[config.mk]
export PLATFORM = asap7
export DESIGN_NAME = tx_grant_scheduler
export DESIGN_NICKNAME = d
export VERILOG_FILES = /design/src/rtl/tx_grant_scheduler.sv
export SDC_FILE = /design/constraint.sdc
export NUM_CORES = 1
export LEC_CHECK = 0
export ABC_AREA = 1
export BUFFER_PORTS_ARGS = -buffer_cell BUFx4_ASAP7_75t_R
export CELL_PAD_IN_SITES_DETAIL_PLACEMENT = 1
export CELL_PAD_IN_SITES_GLOBAL_PLACEMENT = 1
export CORE_UTILIZATION = 44
export CORNER = BC
export DETAILED_ROUTE_END_ITERATION = 8
export GPL_TIMING_DRIVEN = 0
export PLACE_DENSITY = 0.93
export SLEW_MARGIN = 20
export SYNTH_ARGS = -nofsm -noshare
export SYNTH_HDL_FRONTEND = slang
export SYNTH_SLANG_ARGS = --single-unit
[constraint.sdc]
# times in ps, capacitances in fF
create_clock -name clk -period 582 [get_ports clk]
set_clock_uncertainty 10 [all_clocks]
set_input_delay 29.1 -clock clk [delete_from_list [all_inputs] [get_ports clk]]
set_output_delay 29.1 -clock clk [all_outputs]
set_load 2 [all_outputs]
[src/rtl/tx_grant_scheduler.sv]
// tx_grant_scheduler: pops source IDs in order, checks flow-control credits and holds an exclusive grant until done or timeout
module tx_grant_scheduler #(
  parameter int HCW = 8,
  parameter int DCW = 12,
  parameter int TIMEOUT = 1024
) (
  input  logic           clk,
  input  logic           arst,
  input  logic           seq_empty,
  input  logic [2:0]     seq_rd_data,
  output logic           seq_rd_en,
  input  logic [HCW-1:0] fc_ph_avail,
  input  logic [DCW-1:0] fc_pd_avail,
  input  logic [HCW-1:0] fc_nph_avail,
  input  logic [HCW-1:0] fc_cplh_avail,
  input  logic [DCW-1:0] fc_cpld_avail,
  input  logic [5*DCW-1:0] src_dcred,
  input  logic [4:0]     src_done,
  output logic [4:0]     grant,
  output logic           fc_consume_valid,
  output logic [1:0]     fc_consume_type,
  output logic [DCW-1:0] fc_consume_data,
  output logic           busy,
  output logic           timeout_err,
  output logic           invalid_id_err
);
  localparam int CW = (TIMEOUT > 2) ? $clog2(TIMEOUT) : 1;
  localparam logic [CW-1:0] TMAX = CW'(TIMEOUT - 1);
  typedef enum logic [1:0] {IDLE, FETCH, CHECK, GRANT} state_t;
  state_t state;
  logic [2:0] id_q;
  logic [CW-1:0] cnt;
  logic [DCW-1:0] req;
  logic [1:0] cls;
  logic valid_id, ok;
  always_comb begin
    req = '0;
    for (int i = 0; i < 5; i++)
      if (id_q == 3'(i + 1)) req = src_dcred[i*DCW +: DCW];
    valid_id = id_q != 3'd0 && id_q <= 3'd5;
    cls = id_q == 3'd1 ? 2'd1 : (id_q == 3'd3 || id_q == 3'd4) ? 2'd2 : 2'd0;
    ok = cls == 2'd1 ? fc_nph_avail != '0 :
         cls == 2'd2 ? fc_cplh_avail != '0 && fc_cpld_avail >= req :
                       fc_ph_avail != '0 && fc_pd_avail >= req;
  end
  always_ff @(posedge clk) begin
    if (arst) begin
      state <= IDLE;
      id_q <= '0;
      cnt <= '0;
      seq_rd_en <= 1'b0;
      grant <= '0;
      fc_consume_valid <= 1'b0;
      fc_consume_type <= '0;
      fc_consume_data <= '0;
      busy <= 1'b0;
      timeout_err <= 1'b0;
      invalid_id_err <= 1'b0;
    end else begin
      seq_rd_en <= 1'b0;
      fc_consume_valid <= 1'b0;
      timeout_err <= 1'b0;
      invalid_id_err <= 1'b0;
      case (state)
        IDLE: if (!seq_empty) begin
          seq_rd_en <= 1'b1;
          busy <= 1'b1;
          state <= FETCH;
        end
        FETCH: begin
          id_q <= seq_rd_data;
          state <= CHECK;
        end
        CHECK: if (!valid_id) begin
          invalid_id_err <= 1'b1;
          busy <= 1'b0;
          state <= IDLE;
        end else if (ok) begin
          grant <= 5'd1 << (id_q - 3'd1);
          fc_consume_valid <= 1'b1;
          fc_consume_type <= cls;
          fc_consume_data <= cls == 2'd1 ? '0 : req;
          cnt <= '0;
          state <= GRANT;
        end
        GRANT: if ((src_done & grant) != '0) begin
          grant <= '0;
          busy <= 1'b0;
          state <= IDLE;
        end else if (cnt == TMAX) begin
          timeout_err <= 1'b1;
          grant <= '0;
          busy <= 1'b0;
          state <= IDLE;
        end else cnt <= cnt + 1'b1;
      endcase
    end
  end
endmodule

==> impl_metrics.yaml, run 1 <==
min_path:
  hold_depth: 3
  hold_class: "input pin to flip-flop"
floorplanning:
  num_rows: 45
  die_h_um: 14.29
  core_area_um2: 148.9
  io_pins: 143
  die-area_um2: 204.2
  die_w_um: 14.29
  start_util_pct: 44.63
placed_design:
  dp.final_hpwl_um: 1474
  gp_congestion: 0.5523
  port-buffer-count: 141
synthesis:
  yosysSeqAreaShare_pct: 17.11
  synthCells: 608
  synth_area_per_cell_um2: 0.1093
  synth.ff_latch_count: 39
  synth_top_flop_cell: "DFFHQNx1"
  yosys_warnings: 1
  syn_area_um2: 66.47
  synth_nets: 727
  synthArstFlopShare_pct: 0
  netlist-cell-type-count: 37
clock_tree:
  root_buffer: "BUFx4"
  cts_tree: "built"
  cts_buffers: 5
  cts.sinks: 39
  clk_pin_slew_ps: 18
  clock_latency_ps: 43
  cts_max_path_buffers: 2
  h-tree-depth: 2
global_route:
  grt_overflow: 0
  grt_usage_pct: 10.13
  grt_pass1_vias: 5749
  grt_pass1_wl_um: 2722
  grt_max_degree: 13
critical_path:
  worst_r2r_path_depth: 18
  crit_type: "flip-flop to flip-flop"
  start_kind: "flip-flop"
  critPathMaxFanout: 10
  critical_path_required_ps: 604
  cp-end-kind: "flip-flop"
  rrSetupSlack_ps: 181
  worstPathArrival_ps: 423
sta:
  finalSetupTns_ps: 0
  fin_crit_sh_pct: 68.93
  final_max_slew_viol_count: 0
  fmaxAchievable_mhz: 2493
  rsz0062_at_grt: "false"
  period_needed_ps: 401.2
  relSlewSlack_pct: 78.06
  hold_violations: 0
  setup_viol: 0
  worst_slew_pin_slew_ps: 70.20
power:
  p_seq_share_pct: 17.0
  power_frac_clock_pct: 10.1
  switchingPower_mw: 0.4387
  peakVddDrop_v: 0.002348
  p_sw_share_pct: 49.34
  intPower_mw: 0.4504
  p_per_area_nw_per_um2: 10470
  leakage_nw: 57.97
  combPwrFrac_pct: 72.8
routing:
  vias_per_cell: 6.382
  route.vias.total: 5425
  drt_drc_violations_left: 0
  drt_iter0_markers: 42
  postRouteAntennaNets: 0
  drt_first_pass_iters: 3
  postRouteWirelength_um: 1682
  wl_per_cell_um: 1.979
cells_and_area:
  drive_gt1_share_pct: 33.55
  post-route-util_pct: 57.01
  synthToLayoutAreaGrowth_pct: 27.75
  insertedDiodeCount: 0
  nets: 878
job:
  maxCapViolations: 0
run_status:
  status: "finished clean"
## placed cells by master, fill, tap and decap left out, drive strengths merged
cell type / n
XOR2: 14
NOR3: 9
NAND2: 115
AOI21: 22
BUF: 171
AND3: 24
AND2: 26
OA211: 4
NAND3: 48
AND4: 2
AND5: 2
OR5: 3
OR2: 1
DFFHQN: 39
NOR2: 78
AOI22: 1
AO21: 11
AO22: 10
XNOR2: 1
OR4: 5
OAI22: 1
OAI21: 55
OA21: 8
MAJ: 3
INV: 107
## power by group through the flow
| stage | sequential (mW) | clock [mW] | combinational [mW] |
|---|---|---|---|
| after CTS | 0.152 | 0.0903 | 0.649 |
| final | 0.152 | 0.0902 | 0.647 |
| after floorplan | 0.154 | 0 | 0.553 |
| after global routing | 0.153 | 0.0931 | 0.675 |
| after global placement | 0.155 | 0 | 0.633 |
| after detailed placement | 0.156 | 0 | 0.646 |
## stage by stage
stage	worst slack, ps	std cells	hold slack (ps)	total power, mW	instance area (µm²)
after floorplan	220.8	608	28.55	0.7068	66.47
after global placement	189.5	839	37.73	0.7883	83.49
after detailed placement	185.3	839	38.24	0.8024	83.49
after CTS	182.2	847	0.6123	0.8911	84.70
after global routing	163.8	850	2.259	0.9211	84.91
final	180.8	850	3.271	0.8892	84.91
## cell families (layout without fill, tap and decap cells)
kind of cell,Yosys count,after routing,synth area share [%]
fa+ha+maj,3,3,0.5922
buf+inv,126,278,10.16
simple gates,313,313,49.07
flops,39,39,17.11
xor+xnor,15,15,3.641
compound gates,112,112,19.43
## synth_stat cells, drive strengths merged, types with 2 or more instances
library cell / instances / area, µm²
AND5: 2 / 0.2333
OR5: 3 / 0.3499
AND3: 24 / 2.100
OAI21: 55 / 6.415
NAND2: 115 / 10.47
AND4: 2 / 0.2041
AOI21: 22 / 2.566
OR4: 5 / 0.5103
XOR2: 14 / 2.260
NOR3: 9 / 1.443
OA21: 8 / 0.8165
AO22: 10 / 1.400
BUF: 19 / 1.895
AO21: 11 / 0.9623
MAJ: 3 / 0.3937
OA211: 4 / 0.4666
NAND3: 48 / 7.829
AND2: 26 / 2.274
NOR2: 78 / 7.115
DFFHQN: 39 / 11.37
INV: 107 / 4.855
## routing by layer
metal | up-vias | GRT usage (%) | wire, µm
M2 | 2861 | 20.14 | 612
M1 | 2238 | - | -
M3 | 239 | 22.75 | 884
M5 | 0 | 2.730 | 64
M6 | 0 | 0 | 0
M4 | 87 | 2.925 | 120
M7 | - | 0 | 0
## timing repair
item / 4_1_cts / 5_1_grt
setup buffers: 0 / 0
gates resized for setup: 0 / 0
hold buffers: 0 / 3
hold endpoints to repair: 0 / 3
## state kept, by name (all words and copies together), names as in the netlist
signal,flops
state,2
grant,5
fc_consume_valid,1
invalid_id_err,1
timeout_err,1
cnt,10
busy,1
fc_consume_data,12
id_q,3
fc_consume_type,2
seq_rd_en,1
## final timing paths
kind	startpoint	endpoint
hold reg to reg	fc_consume_data[3]$_SDFFE_PP0P_	fc_consume_data[3]$_SDFFE_PP0P_
setup reg to reg	id_q[2]$_SDFFE_PP0P_	fc_consume_type[0]$_SDFFE_PP0P_
hold / removal	seq_empty	seq_rd_en$_SDFF_PP0_
setup / recovery	id_q[2]$_SDFFE_PP0P_	fc_consume_type[0]$_SDFFE_PP0P_
## worst max-delay path, cell delays in order (launching register included)
cell      delay, ps
DFFHQNx1         54
INVx2            18
NOR2x2           26
NAND2x2          36
OAI21x1          21
INVx2            13
NOR2x2           17
XOR2x2           29
NOR2x1           11
NAND2x1          16
NOR2x1           12
NAND2x1          10
NAND2x1           8
AOI21x1          10
AOI21x1          29
NAND2x2          21
BUFx6f           20
NAND2x1           9
AOI21x1           9
## cell type report
cell class              count  area [µm²]
plain buffers              19       1.895
clock buffers               8       1.210
fillers                  1157       64.02
inverters                 107       4.855
multi-input cells         443       48.35
flip-flops and latches     39       11.37
well taps                  90       2.624
repair buffers            144       14.61
(Power assumes the default switching activity.)
==> run 2, diff against run 1 <==
ABC_AREA = 0   (was 1)
CORE_UTILIZATION = 34   (was 44)
PLACE_DENSITY = 0.82   (was 0.93)
clock period = 340 ps   (was 582 ps; I/O delays follow)
==> run 2 against run 1 <==
Against the previous run:
- the run now ends with negative setup slack unresolved
- clock power increased by 15%
- routed wire length fell by 0.89%
- synthesized area decreased by 26%
- register-to-register slack worse by 190 ps
- combinational power fell by 58%
- total power shrank 37%
- global-route usage about the same
- flip-flop and latch count stayed put
- highest routed layer unchanged
==> impl_metrics.yaml, run 2 <==
critical_path:
  critPathMaxFanout: 7
  start_kind: "flip-flop"
  cp-end-kind: "flip-flop"
  worstPathArrival_ps: 375
  critical_path_required_ps: 365
  worst_r2r_path_depth: 13
  crit_type: "flip-flop to flip-flop"
synthesis:
  yosysSeqAreaShare_pct: 23.10
  syn_area_um2: 49.24
  synth_common_cells: "INVx1, DFFHQNx1, AND4x1, NOR2x1, AO21x1"
  synth_area_per_cell_um2: 0.1142
  synthTopCellsByArea: "DFFHQNx1, AND4x1, NOR2x1, AO21x1, INVx1"
  synthCells: 431
  netlist-cell-type-count: 40
  synthArstFlopShare_pct: 0
  synth_nets: 550
  synth_top_flop_cell: "DFFHQNx1"
  synth_top_area_share_pct: 23.10
  synth_top_area_cell: "DFFHQNx1"
  yosys.cell_count.top_type: "INVx1"
  yosys_warnings: 1
  synth.ff_latch_count: 39
placed_design:
  gp_congestion: 0.6054
  place_ws_ps: -46.90
  dp.final_hpwl_um: 1372
  port-buffer-count: 142
  dp_cells: 661
power:
  leakage_nw: 48.57
  switchingPower_mw: 0.1888
  power_frac_clock_pct: 18.6
  peakVddDrop_v: 0.002094
  p_sw_share_pct: 33.86
  combPwrFrac_pct: 48.6
  intPower_mw: 0.3687
  p_seq_share_pct: 32.8
  p_per_area_nw_per_um2: 8001
  power_mw: 0.5576
routing:
  wl_m2_um: 625
  postRouteAntennaNets: 0
  dr_wl_m3_um: 784
  drt_first_pass_iters: 4
  drt_iter0_markers: 162
  route.vias.total: 4987
  vias_per_cell: 7.196
  postRouteWirelength_um: 1667
  drt_drc_violations_left: 0
  wl_m4_um: 146
  wl_per_cell_um: 2.405
floorplanning:
  core_area_um2: 142.4
  num_rows: 44
  start_util_pct: 34.57
  die_w_um: 14.03
  die-area_um2: 196.9
  io_pins: 143
  die_h_um: 14.03
clock_tree:
  cts_tree: "built"
  h-tree-depth: 2
  clock_latency_ps: 42
  cts_max_path_buffers: 2
  cts.sinks: 39
  root_buffer: "BUFx4"
  cts_buffers: 5
  clk_pin_slew_ps: 17
cells_and_area:
  insertedDiodeCount: 0
  largest_reg_flops: 12
  nets: 723
  top_regs: "fc_consume_data (12), cnt (10), grant (5)"
  mostFrequentLayoutCell: "BUFx4"
  synthToLayoutAreaGrowth_pct: 41.54
  stdcell_count: 693
  drive_gt1_share_pct: 49.09
  layout_common_cells: "BUFx4, INVx1, DFFHQNx1, AND4x1, NOR2x1"
  regMostFlops: "fc_consume_data"
sta:
  finalSetupTns_ps: -189.2
  rsz0062_at_grt: "true"
  fmaxAchievable_mhz: 2859
  final_max_slew_viol_count: 0
  period_needed_ps: 349.8
  worst_slew_pin_slew_ps: 49.05
  fin_crit_sh_pct: 102.9
  relSlewSlack_pct: 84.67
  setup_viol: 25
  hold_violations: 0
  worst_slack_ps: -9.789
global_route:
  grt_pass1_vias: 4835
  grt_overflow: 0
  grt_usage_pct: 10.16
  grt_pass1_wl_um: 2521
  grt_max_degree: 13
job:
  maxCapViolations: 0
min_path:
  hold_class: "input pin to flip-flop"
  hold_depth: 3
run_status:
  status: "finished, violations left"
  failed_checks: "negative setup slack"
run 2: cell types whose count changed after synthesis, moves of 17 or more:
cell and delta:
NAND2x1 -94, INVx1 -41, AND4x1 +29, OAI21x1 -50
NOR2x1 -42, AO21x1 +19, NAND3x1 -46, AO32x1 +17
run 2: layer usage:
| metal | part of all wire (%) | GRT usage, % |
|---|---|---|
| M7 | 0 | 0 |
| M5 | 6.7 | 3.905 |
| M6 | 0 | 0 |
| M3 | 47 | 20.30 |
| M4 | 8.8 | 2.358 |
| M2 | 37 | 22.69 |
run 2: worst max-delay path, cell delays in order (launching register included):
cell	delay [ps]
DFFHQNx2	58
BUFx3	21
AND2x2	15
AO21x2	19
AO211x2	20
OA211x2	22
OR4x1	31
OR4x1	26
OAI22x1	12
AOI211x1	20
AOI21x1	24
AND3x4	26
BUFx6f	14
AO32x2	20
run 2: worst paths after layout:
check	from	end	slack, ps
hold reg to reg	fc_consume_type[1]$_SDFFE_PP0P_	fc_consume_type[1]$_SDFFE_PP0P_	31
setup / recovery	id_q[0]$_SDFFE_PP0P_	grant[3]$_SDFFE_PP0P_	-10
setup reg to reg	id_q[0]$_SDFFE_PP0P_	grant[3]$_SDFFE_PP0P_	-10
hold / removal	seq_rd_data[2]	id_q[2]$_SDFFE_PP0P_	1
run 2: power groups by stage:
stage	clock, mW	combinational [mW]	sequential (mW)
finish	0.104	0.271	0.183
global route	0.110	0.280	0.183
global placement	0	0.243	0.190
floorplan	0	0.166	0.189
detailed placement	0	0.245	0.190
CTS	0.104	0.264	0.183
run 2: kinds of logic (layout without fill, tap and decap cells):
logic type      Yosys count  after routing  synth area share [%]
compound gates          126            126                 31.03
xor+xnor                  8              8                 2.606
buf+inv                  85            259                 9.713
simple gates            165            165                 31.42
flops                    39             39                 23.10
fa+ha+maj                 8              8                 2.132
run 2: area by class of cell:
cell class                      count  area [µm²]
Buffer                             26       2.347
Clock buffer                        6      0.5832
Clock inverter                      2      0.1458
Fill cell                        1038       72.73
Inverter                           59       2.654
Multi-Input combinational cell    307       33.24
Sequential cell                    39       11.40
Tap cell                           88       2.566
Timing Repair Buffer              166       16.75
run 2: per-stage QoR:
| step | hold slack [ps] | util, % | cell area (µm²) |
|---|---|---|---|
| detailed placement | 30.52 | 46.61 | 66.38 |
| global placement | 31.26 | 46.61 | 66.38 |
| CTS | 0.6313 | 48.56 | 69.15 |
| floorplan | 15.49 | - | 49.32 |
| global route | 0.3391 | 48.94 | 69.69 |
| finish | 1.261 | 48.94 | 69.69 |
run 2: what timing repair did:
action / CTS / global route
setup endpoints to repair: 31 / 29
setup buffers: 14 / 4
hold endpoints to repair: 5 / 0
cloned: 1 / 1
hold buffers: 4 / 0
gates resized for setup: 15 / 6
pin swaps: 11 / 7
==> run 3, diff against run 2 <==
CELL_PAD_IN_SITES_DETAIL_PLACEMENT = default   (was 1)
CELL_PAD_IN_SITES_GLOBAL_PLACEMENT = default   (was 1)
CORE_UTILIZATION = 47   (was 34)
PLACE_DENSITY = 0.84   (was 0.82)
==> run 3 against run 2 <==
Against the previous run:
- the run still ends with negative setup slack unresolved
- clock power rose by 5%
- non-clock buffer count rose by 2
- cell count fell by 1.7%
==> impl_metrics.yaml, run 3 (synthesized netlist as in run 2, its figures left out) <==
clock_tree:
  cts_buffers: 5
  cts_max_path_buffers: 2
  clk_pin_slew_ps: 28
  clock_latency_ps: 40
  cts_tree: "built"
  root_buffer: "BUFx2"
  h-tree-depth: 2
  cts.sinks: 39
cells_and_area:
  largest_reg_flops: 12
  stdcell_count: 681
  mostFrequentLayoutCell: "BUFx4"
  synthToLayoutAreaGrowth_pct: 41.46
  regMostFlops: "fc_consume_data"
  nets: 725
  num-fill-cells: 555
  fin_area_um2: 69.65
  insertedDiodeCount: 0
  drive_gt1_share_pct: 49.42
  top_regs: "fc_consume_data (12), cnt (10), grant (5)"
  layout_common_cells: "BUFx4, INVx1, DFFHQNx1, AND4x1, NOR2x1"
routing:
  wl_per_cell_um: 2.192
  drt_iter0_markers: 93
  vias_per_cell: 7.523
  postRouteAntennaNets: 0
  route.vias.total: 5123
  postRouteWirelength_um: 1493
  drt_drc_violations_left: 0
  drt_first_pass_iters: 4
placed_design:
  placed_area_um2: 65.97
  dp_cells: 647
  dp.final_hpwl_um: 1198
  gp_congestion: 0.6178
  port-buffer-count: 142
floorplanning:
  start_util_pct: 48.29
  io_pins: 143
  core_area_um2: 102.0
  die_w_um: 12.24
  die_h_um: 12.24
  num_rows: 37
  die-area_um2: 149.7
critical_path:
  cp-end-kind: "flip-flop"
  r2r_end: "fc_consume_data[9]$_SDFFE_PP0P_"
  cp-startpoint: "id_q[0]$_SDFFE_PP0P_"
  rrSetupSlack_ps: -15
  critical_path_required_ps: 362
  worstPathArrival_ps: 378
  setup.worst_path.end: "fc_consume_data[9]$_SDFFE_PP0P_"
  start_kind: "flip-flop"
  timing.rr.start: "id_q[0]$_SDFFE_PP0P_"
  critPathMaxFanout: 8
  worst_r2r_path_depth: 13
  crit_type: "flip-flop to flip-flop"
sta:
  hold_violations: 0
  final_max_slew_viol_count: 0
  worst_slew_pin_slew_ps: 50.57
  worst_slack_ps: -15.43
  fmaxAchievable_mhz: 2814
  relSlewSlack_pct: 84.20
  period_needed_ps: 355.4
  rsz0062_at_grt: "true"
  setup_viol: 26
  fin_crit_sh_pct: 104.5
power:
  peakVddDrop_v: 0.003619
  p_per_area_nw_per_um2: 8115
  leakage_nw: 48.99
global_route:
  grt_max_degree: 13
  grt_usage_pct: 11.62
  grt_pass1_vias: 4690
  grt_pass1_wl_um: 2254
  grt_overflow: 0
run_status:
  status: "finished, violations left"
  failed_checks: "negative setup slack"
min_path:
  hold_class: "input pin to flip-flop"
job:
  maxCapViolations: 0
==> run 3: report_power, final <==
group	switching (mW)	total, mW	internal (mW)
Clock	0.0607	0.109	0.0485
Sequential	0.00431	0.182	0.178
Combinational	0.122	0.274	0.151
==> run 3: through the flow <==
stage / hold slack [ps] / TNS [ps] / worst slack (ps) / power, mW / util (%)
2_1_floorplan: 15.49 / -158.8 / -12.48 / 0.3551 / -
3_3_place_gp: 30.63 / -813.2 / -37.35 / 0.4301 / 64.71
3_5_place_dp: 30.34 / -885.1 / -40.35 / 0.4316 / 64.71
4_1_cts: 1.973 / -149.1 / -10.88 / 0.5495 / 67.11
5_1_grt: 0.6539 / -514.0 / -23.27 / 0.5799 / 68.31
6_report: 2.742 / -290.2 / -15.43 / 0.5652 / 68.31
==> run 3: timing repair <==
item,4_1_cts,5_1_grt
hold buffers,4,1
resized for setup,14,10
endpoints found under the hold margin,4,1
endpoints found under the setup margin,30,28
setup buffers,12,7
gates cloned,1,1
pin swaps,9,23
==> run 3: how the worst min path moves through the flow <==
stage	to	depth (start not counted)	startpoint	slack, ps
6_report	seq_rd_en$_SDFF_PP0_	4	seq_empty	3
5_1_grt	seq_rd_en$_SDFF_PP0_	4	seq_empty	0.7
4_1_cts	id_q[2]$_SDFFE_PP0P_	3	seq_rd_data[2]	2
3_5_place_dp	fc_consume_type[1]$_SDFFE_PP0P_	1	fc_consume_type[1]$_SDFFE_PP0P_	30
3_3_place_gp	fc_consume_type[1]$_SDFFE_PP0P_	1	fc_consume_type[1]$_SDFFE_PP0P_	31
2_1_floorplan	seq_rd_en$_SDFF_PP0_	2	seq_empty	15
==> run 3: worst max-delay path, stage by stage (launching register included) <==
cell,delay (ps)
DFFHQNx2,59
BUFx6f,22
BUFx6f,13
AND2x2,19
AO221x1,29
AOI21x1,17
XNOR2x2,29
OR4x1,28
OAI22x1,12
AOI211x1,19
AOI21x1,24
AND3x4,27
BUFx6f,15
AO32x2,20
==> run 3: cell type report <==
type	instances	area (µm²)	share of cell area (%)
Multi-Input combinational cell	307	33.36	47.90
Timing Repair Buffer	168	16.99	24.39
Sequential cell	39	11.40	16.37
Inverter	59	2.654	3.810
Buffer	26	2.304	3.308
Tap cell	74	2.158	3.098
Clock buffer	7	0.7144	1.026
Clock inverter	1	0.07290	0.1047
==> run 3: metal layers <==
metal	global-route usage (%)	vias to the layer above	wire (µm)
M7	0	-	0
M6	0	0	0
M5	3.566	0	81
M4	3.395	97	204
M3	22.93	490	691
M2	26.64	2598	515
M1	-	1938	-
